==> config.mk <==
export PLATFORM = asap7
export DESIGN_NAME = uart_rx
export DESIGN_NICKNAME = d
export VERILOG_FILES = /design/src/rtl/uart_rx.sv
export SDC_FILE = /design/constraint.sdc
export NUM_CORES = 1
export LEC_CHECK = 0
export BUFFER_PORTS_ARGS = -buffer_cell BUFx2_ASAP7_75t_R
export CORE_UTILIZATION = 60
export CORNER = BC
export DETAILED_ROUTE_END_ITERATION = 8
export HOLD_SLACK_MARGIN = 6.0
export PLACE_DENSITY_LB_ADDON = 0.08
export SYNTH_ARGS = -nofsm -noshare
export SYNTH_HDL_FRONTEND = slang
export SYNTH_SLANG_ARGS = --single-unit
==> constraint.sdc <==
# times in ps, capacitances in fF
create_clock -name clk -period 320 [get_ports clk]
set_clock_uncertainty 15 [all_clocks]
set_input_delay 16 -clock clk [delete_from_list [all_inputs] [get_ports clk]]
set_output_delay 16 -clock clk [all_outputs]
set_load 1 [all_outputs]
==> src/rtl/uart_rx.sv <==
// uart_rx: oversampling asynchronous serial receiver (start, DATA_WIDTH data
// bits LSB first, optional even parity, one stop bit). Each bit is sampled at
// its mid-point, counted from the synchronized falling edge of the start bit.
// Optional feature: define UART_RX_PARITY_EN to expect an even-parity bit
// between the data bits and the stop bit.
module uart_rx #(
  parameter int CLK_FREQ   = 100_000_000,
  parameter int BAUD       = 9600,
  parameter int DATA_WIDTH = 8
) (
  input  logic                  clk,
  input  logic                  rst,
  input  logic                  rx,
  output logic [DATA_WIDTH-1:0] data_out,
  output logic                  data_valid,
  output logic                  busy,
  output logic                  frame_err,
  output logic                  parity_err
);

  localparam int CLKS_PER_BIT = CLK_FREQ / BAUD;
  localparam int CNT_W        = $clog2(CLKS_PER_BIT);
  localparam int BIT_W        = $clog2(DATA_WIDTH);
  localparam logic [CNT_W-1:0] HALF_CNT = CNT_W'(CLKS_PER_BIT / 2 - 1);
  localparam logic [CNT_W-1:0] LAST_CNT = CNT_W'(CLKS_PER_BIT - 1);
  localparam logic [BIT_W-1:0] LAST_BIT = BIT_W'(DATA_WIDTH - 1);

`ifdef UART_RX_PARITY_EN
  typedef enum logic [2:0] {IDLE, START, DATA, PARITY, STOP} state_t;
`else
  typedef enum logic [2:0] {IDLE, START, DATA, STOP} state_t;
`endif

  state_t                state, state_nxt;
  logic                  rx_meta, rx_s, rx_prev;
  logic [CNT_W-1:0]      cnt;
  logic [BIT_W-1:0]      bit_cnt;
  logic [DATA_WIDTH-1:0] shift;
  logic                  bit_done;
  logic                  ok_stb, ferr_stb, perr_stb;
`ifdef UART_RX_PARITY_EN
  logic                  par_bit;
`endif

  // Two-flop synchronizer plus one history flop for falling-edge detection
  always_ff @(posedge clk or posedge rst) begin
    if (rst) begin
      rx_meta <= 1'b1;
      rx_s    <= 1'b1;
      rx_prev <= 1'b1;
    end else begin
      rx_meta <= rx;
      rx_s    <= rx_meta;
      rx_prev <= rx_s;
    end
  end

  assign bit_done = (cnt == LAST_CNT);

  // Next-state logic and single-cycle resolution strobes
  always_comb begin
    state_nxt = state;
    ok_stb    = 1'b0;
    ferr_stb  = 1'b0;
    perr_stb  = 1'b0;
    case (state)
      IDLE: begin
        // Only a 1->0 transition starts a frame, so a stuck-low line is inert
        if (rx_prev && !rx_s) state_nxt = START;
      end
      START: begin
        // Line back high at mid start bit: a glitch, drop it silently
        if (cnt == HALF_CNT) state_nxt = rx_s ? IDLE : DATA;
      end
      DATA: begin
`ifdef UART_RX_PARITY_EN
        if (bit_done && bit_cnt == LAST_BIT) state_nxt = PARITY;
`else
        if (bit_done && bit_cnt == LAST_BIT) state_nxt = STOP;
`endif
      end
`ifdef UART_RX_PARITY_EN
      PARITY: begin
        if (bit_done) state_nxt = STOP;
      end
`endif
      STOP: begin
        if (bit_done) begin
          state_nxt = IDLE;
          // Framing error outranks parity error, which outranks a good word
          if (!rx_s) begin
            ferr_stb = 1'b1;
`ifdef UART_RX_PARITY_EN
          end else if ((^shift) != par_bit) begin
            perr_stb = 1'b1;
`endif
          end else begin
            ok_stb = 1'b1;
          end
        end
      end
      default: state_nxt = IDLE;
    endcase
  end

  // State register, baud/bit counters and the data shift register
  always_ff @(posedge clk or posedge rst) begin
    if (rst) begin
      state   <= IDLE;
      cnt     <= '0;
      bit_cnt <= '0;
      shift   <= '0;
`ifdef UART_RX_PARITY_EN
      par_bit <= 1'b0;
`endif
    end else begin
      state <= state_nxt;
      if (state_nxt != state || state == IDLE || bit_done) cnt <= '0;
      else                                                  cnt <= cnt + CNT_W'(1);
      if (state != DATA)  bit_cnt <= '0;
      else if (bit_done)  bit_cnt <= bit_cnt + BIT_W'(1);
      // Right shift: the first (LSB) bit ends up in bit 0 after the last shift
      if (state == DATA && bit_done) shift <= {rx_s, shift[DATA_WIDTH-1:1]};
`ifdef UART_RX_PARITY_EN
      if (state == PARITY && bit_done) par_bit <= rx_s;
`endif
    end
  end

  // Registered outputs; busy falls on the same edge as the final strobe
  always_ff @(posedge clk or posedge rst) begin
    if (rst) begin
      data_out   <= '0;
      data_valid <= 1'b0;
      frame_err  <= 1'b0;
      busy       <= 1'b0;
    end else begin
      data_valid <= ok_stb;
      frame_err  <= ferr_stb;
      busy       <= (state_nxt != IDLE);
      if (ok_stb) data_out <= shift;
    end
  end

`ifdef UART_RX_PARITY_EN
  // Parity error strobe, registered alongside the other strobes
  always_ff @(posedge clk or posedge rst) begin
    if (rst) parity_err <= 1'b0;
    else     parity_err <= perr_stb;
  end
`else
  assign parity_err = 1'b0;
  logic unused_perr;
  assign unused_perr = perr_stb;
`endif

endmodule

== Word-level counts from Yosys, hierarchy flattened ==
Index checks and enable logic that the tools add are counted.

* Flip-flop bits (word level): 42
* Bits in latches: 0
* Memory bits (writable): 0
* ROM bits: 0
* Input port bits: 3
* Output and inout port bits: 12
* Logic and storage cells: 45
* Memories kept: 0

* Add/subtract/negate cells: 2
* Multipliers: 0
* Div/mod/pow operators: 0
* $lt $le $gt $ge: 0
* Eq/ne operators: 8
* Shift operators: 0
* Multiplexer cells: 15
* Bitwise logic cells: 0
* Reductions and logical operators: 9

{| class="wikitable"
|+ Operators with widths
! kind !! count
|-
| 2-to-1 mux 3 bit || 6
|-
| adder 14 x 1 -> 14 bit, second input constant || 1
|-
| equality test 14 x 13 -> 1 bit, second input constant || 1
|-
| equality test 14 bit, second input constant || 1
|-
| 2-to-1 mux 14 bit || 1
|-
| one-hot mux 3 bit (4 select lines) || 1
|-
| equality test 3 x 2 -> 1 bit, second input constant || 2
|-
| 2-to-1 mux 1 bit || 6
|-
| adder 3 x 1 -> 3 bit, second input constant || 1
|-
| equality test 3 x 1 -> 1 bit, second input constant || 1
|-
| equality test 3 bit, second input constant || 1
|-
| logical AND 1 bit || 3
|-
| zero test 3 bit || 1
|-
| != test 3 x 2 -> 1 bit, second input constant || 1
|-
| != test 3 bit || 1
|-
| nonzero test 3 bit || 1
|-
| logical OR 1 bit || 2
|-
| 2-to-1 mux 2 bit || 1
|-
| nonzero test 2 bit || 1
|-
| zero test 1 bit || 1
|}

== Longest topological paths before layout ==
* Word-level depth: 8
* Gate-level depth with buffers: 8
* Gate-level depth less buffers: 5

== Worst setup path before layout ==
OpenSTA, ideal clock, no wires.

* Path type: flip-flop to flip-flop
* Start point: register cnt[9]
* End point: register shift[0]
* Library setup time: 14.6 ps
* Data arrival time: 193.7 ps
* Required time: 290.4 ps
* Path slack: 96.6 ps
* Stages on the path, launching flop included: 8
* Clock period less this slack: 223.4 ps
* Path through: DFFASRHQNx1 -> NAND2x1 -> OR5x1 -> OR4x1 -> BUFx6f -> BUFx4f -> NAND2x1 -> OA21x2

* Longest elaborated chain between the ends: 2

{| class="wikitable"
|+ RTL lines
! element !! RTL line !! source
|-
| start, declared || 36 || <nowiki>logic [CNT_W-1:0] cnt;</nowiki>
|-
| start signal, assigned || 119 || <nowiki>else cnt <= cnt + CNT_W'(1);</nowiki>
|-
| equality test 14 bit || 58 || <nowiki>assign bit_done = (cnt == LAST_CNT);</nowiki>
|-
| logical AND 1 bit || 123 || <nowiki>if (state == DATA && bit_done) shift <= {rx_s, shift[DATA_WIDTH-1:1]};</nowiki>
|-
| end signal, assigned || 123 ||
|-
| end, declared || 38 || <nowiki>logic [DATA_WIDTH-1:0] shift;</nowiki>
|}

Every way passes these cells.
A chain may end at the register's enable or synchronous reset.

== Worst setup path in the final report ==
* Start point: register cnt[3]
* End point: register shift[4]

The elaborated chain is that of the path after synthesis.

==> metrics.txt <==
GPL Wtd Cong 0.519; DRC 0; DP HPWL 330 um; RSZ-0062 raised after global routing no; Hold Crit Class input port to asynchronous set/reset pin; worst-path fanout max 16; DR pass1 iterations 2; Via density 6.09; Syn Area/Cell 0.151 um2; post-synthesis cell count 195; share of layout cells above drive strength 1 0.253; DR vias 1844; power per cell area 10400 nW/um2; first-pass GRT wire length 760 um; fin nets 255; max cap viols 0; Max Transition Viols Final 0; CP Capture Type flop; total gr overflow 0; Critical R2R Launch cnt[3]; Least-Margin Pin Slew 184 ps; Layout Area Growth over Synthesis 15.8%; sequential fraction of the synthesis area 0.527; Main synth FF type DFFASRHQNx1; Cell Area, Synth 29.5 um2; Inserted Diodes 0; postcts setup bufs 0; Worst Path Arrival 274 ps; Rows 25; starting DRC count in detailed routing 34; number of global-route vias before repair 1721; CTS root buf BUFx2; width of the die 9.01 um; die area 81.2 um2; CP Class flop to flop; status finished, final reports clean; most frequent cells after synthesis DFFASRHQNx1 (41), INVx1 (29), NAND2x1 (26); worst vdd ir 3340 uV; Lkg Pwr 15.1 nW; fin crit share 0.817; R2R Path End shift[4]; Worst Setup Start Kind flop; cts repair resizes 0; number of buffers created by CTS 5; Distinct cells, synth 29; setup_tns 0 ps; number of port buffers 13; Die Y-Extent 9.01 um; Reg2Reg Setup Slack 59 ps; cell accounting for the most synthesized area DFFASRHQNx1; Synth top area share 0.527; Ports 15; clk slew on worst S/H paths 29 ps; ys async rst share 1.00; Tmin final 261 ps; DR WL/cell 1.47 um; synthesized flop and latch total 41; main area contributors after synthesis DFFASRHQNx1 (53%), NAND2x1 (7.7%), OA21x2 (5.5%), INVx1 (4.3%), AND3x1 (2.7%); post-route ant nets 0; Worst slew margin 0.426; # setup viols final 0; core area 47.0 um2; reg2reg path depth 4; Fmax 3830 MHz; synth warn 1; Total GRT Usage 0.0757; WL M3 230 um; Crit path required time 333 ps; largest net degree at the start of global routing 30; CTS Sinks 41; routed length on M4 41 um; M2 WL 162 um; final number of hold-violating endpoints 0; most common cell in the netlist DFFASRHQNx1; Initial Util 0.627; drt total wl 445 um; final core utilization 0.726; clock insertion delay at the later pin of the skew report 40 ps; H-tree Lvls 2; highest routed layer M5; Max clock buf depth 2; TritonCTS clock tree done
==> layout make-up <==
cell class,instances,area [um2]
Multi-Input combinational cell,113,11.6
Fill cell,241,12.9
Clock buffer,7,0.831
Sequential cell,41,15.5
Inverter,29,1.27
Tap cell,50,1.46
Timing Repair Buffer,20,1.47
Clock inverter,1,0.0875
Tie cell,42,1.84
==> power by group <==
part | switching, mW | internal [mW]
logic | 0.0265 | 0.0331
clock network | 0.0651 | 0.0656
registers | 0.0258 | 0.138
total | 0.117 | 0.237
==> cells by family after synthesis <==
logic type	share of synthesized area
and+or+nand+nor	0.265
buffers and inverters	0.0747
other	0.00297
xor gates and xnor gates	0.0331
AOI/OAI and AO/OA	0.0969
DFF	0.527
==> cell usage in the layout (no fill, tap or decap), drive strengths merged <==
master and count:
DFFASRHQN 41, TIEHI 41, INV 30, BUF 27, NAND2 26, OA21 16, AND3 9, AND4 7
OR3 7, NOR2 7, OR4 7, AND2 7, OR2 5, OAI21 4, XNOR2 4, OR5 3
NOR3 2, NAND3 2, OA31 2, XOR2 2, AOI21 1, OA211 1, AO21 1, TIELO 1
==> worst max path at each step <==
stage               startpoint        to  slack, ps  cells past startpoint
finish                  cnt[3]  shift[4]         59                      4
global route            cnt[3]  shift[4]         51                      4
CTS                     cnt[3]  shift[4]         61                      4
detailed placement      cnt[3]  shift[4]         65                      4
global placement        cnt[3]  shift[4]         71                      4
floorplan               cnt[9]  shift[0]         97                      7
==> sequential cells by signal, summed over array words and instances, names as in the netlist, 2 cells and up <==
signal    count
state         2
data_out      8
bit_cnt       3
cnt          14
shift         8
==> timing repair <==
item	in CTS	in global routing
setup endpoints to repair	0	0
hold buffers	6	0
endpoints found under the hold margin	12	0
==> per-layer routing <==
layer  GRT usage  up-vias
M1             -      699
M2         0.170     1039
M3         0.149       91
M4        0.0281       15
M5        0.0245        0
M6             0        0
M7             0        -
==> stage by stage <==
step                hold slack [ps]  cell area (um2)  cells  setup WS (ps)  total power [mW]
global route                   14.1             34.1    303           50.9             0.365
CTS                            15.2             34.1    303           60.5             0.354
finish                         15.3             34.1    303           58.7             0.354
floorplan                     -8.97             31.2    235           96.6             0.226
detailed placement             2.19             32.8    289           65.0             0.226
global placement               2.02             32.8    289           70.6             0.225
==> worst max-delay path: stages, from the launching register on <==
cell and delay (ps):
DFFASRHQNx1 63, OR5x1 57, OR4x1 70, NAND2x1 20
OA21x2 18
Power figures use the tool's default switching activity.
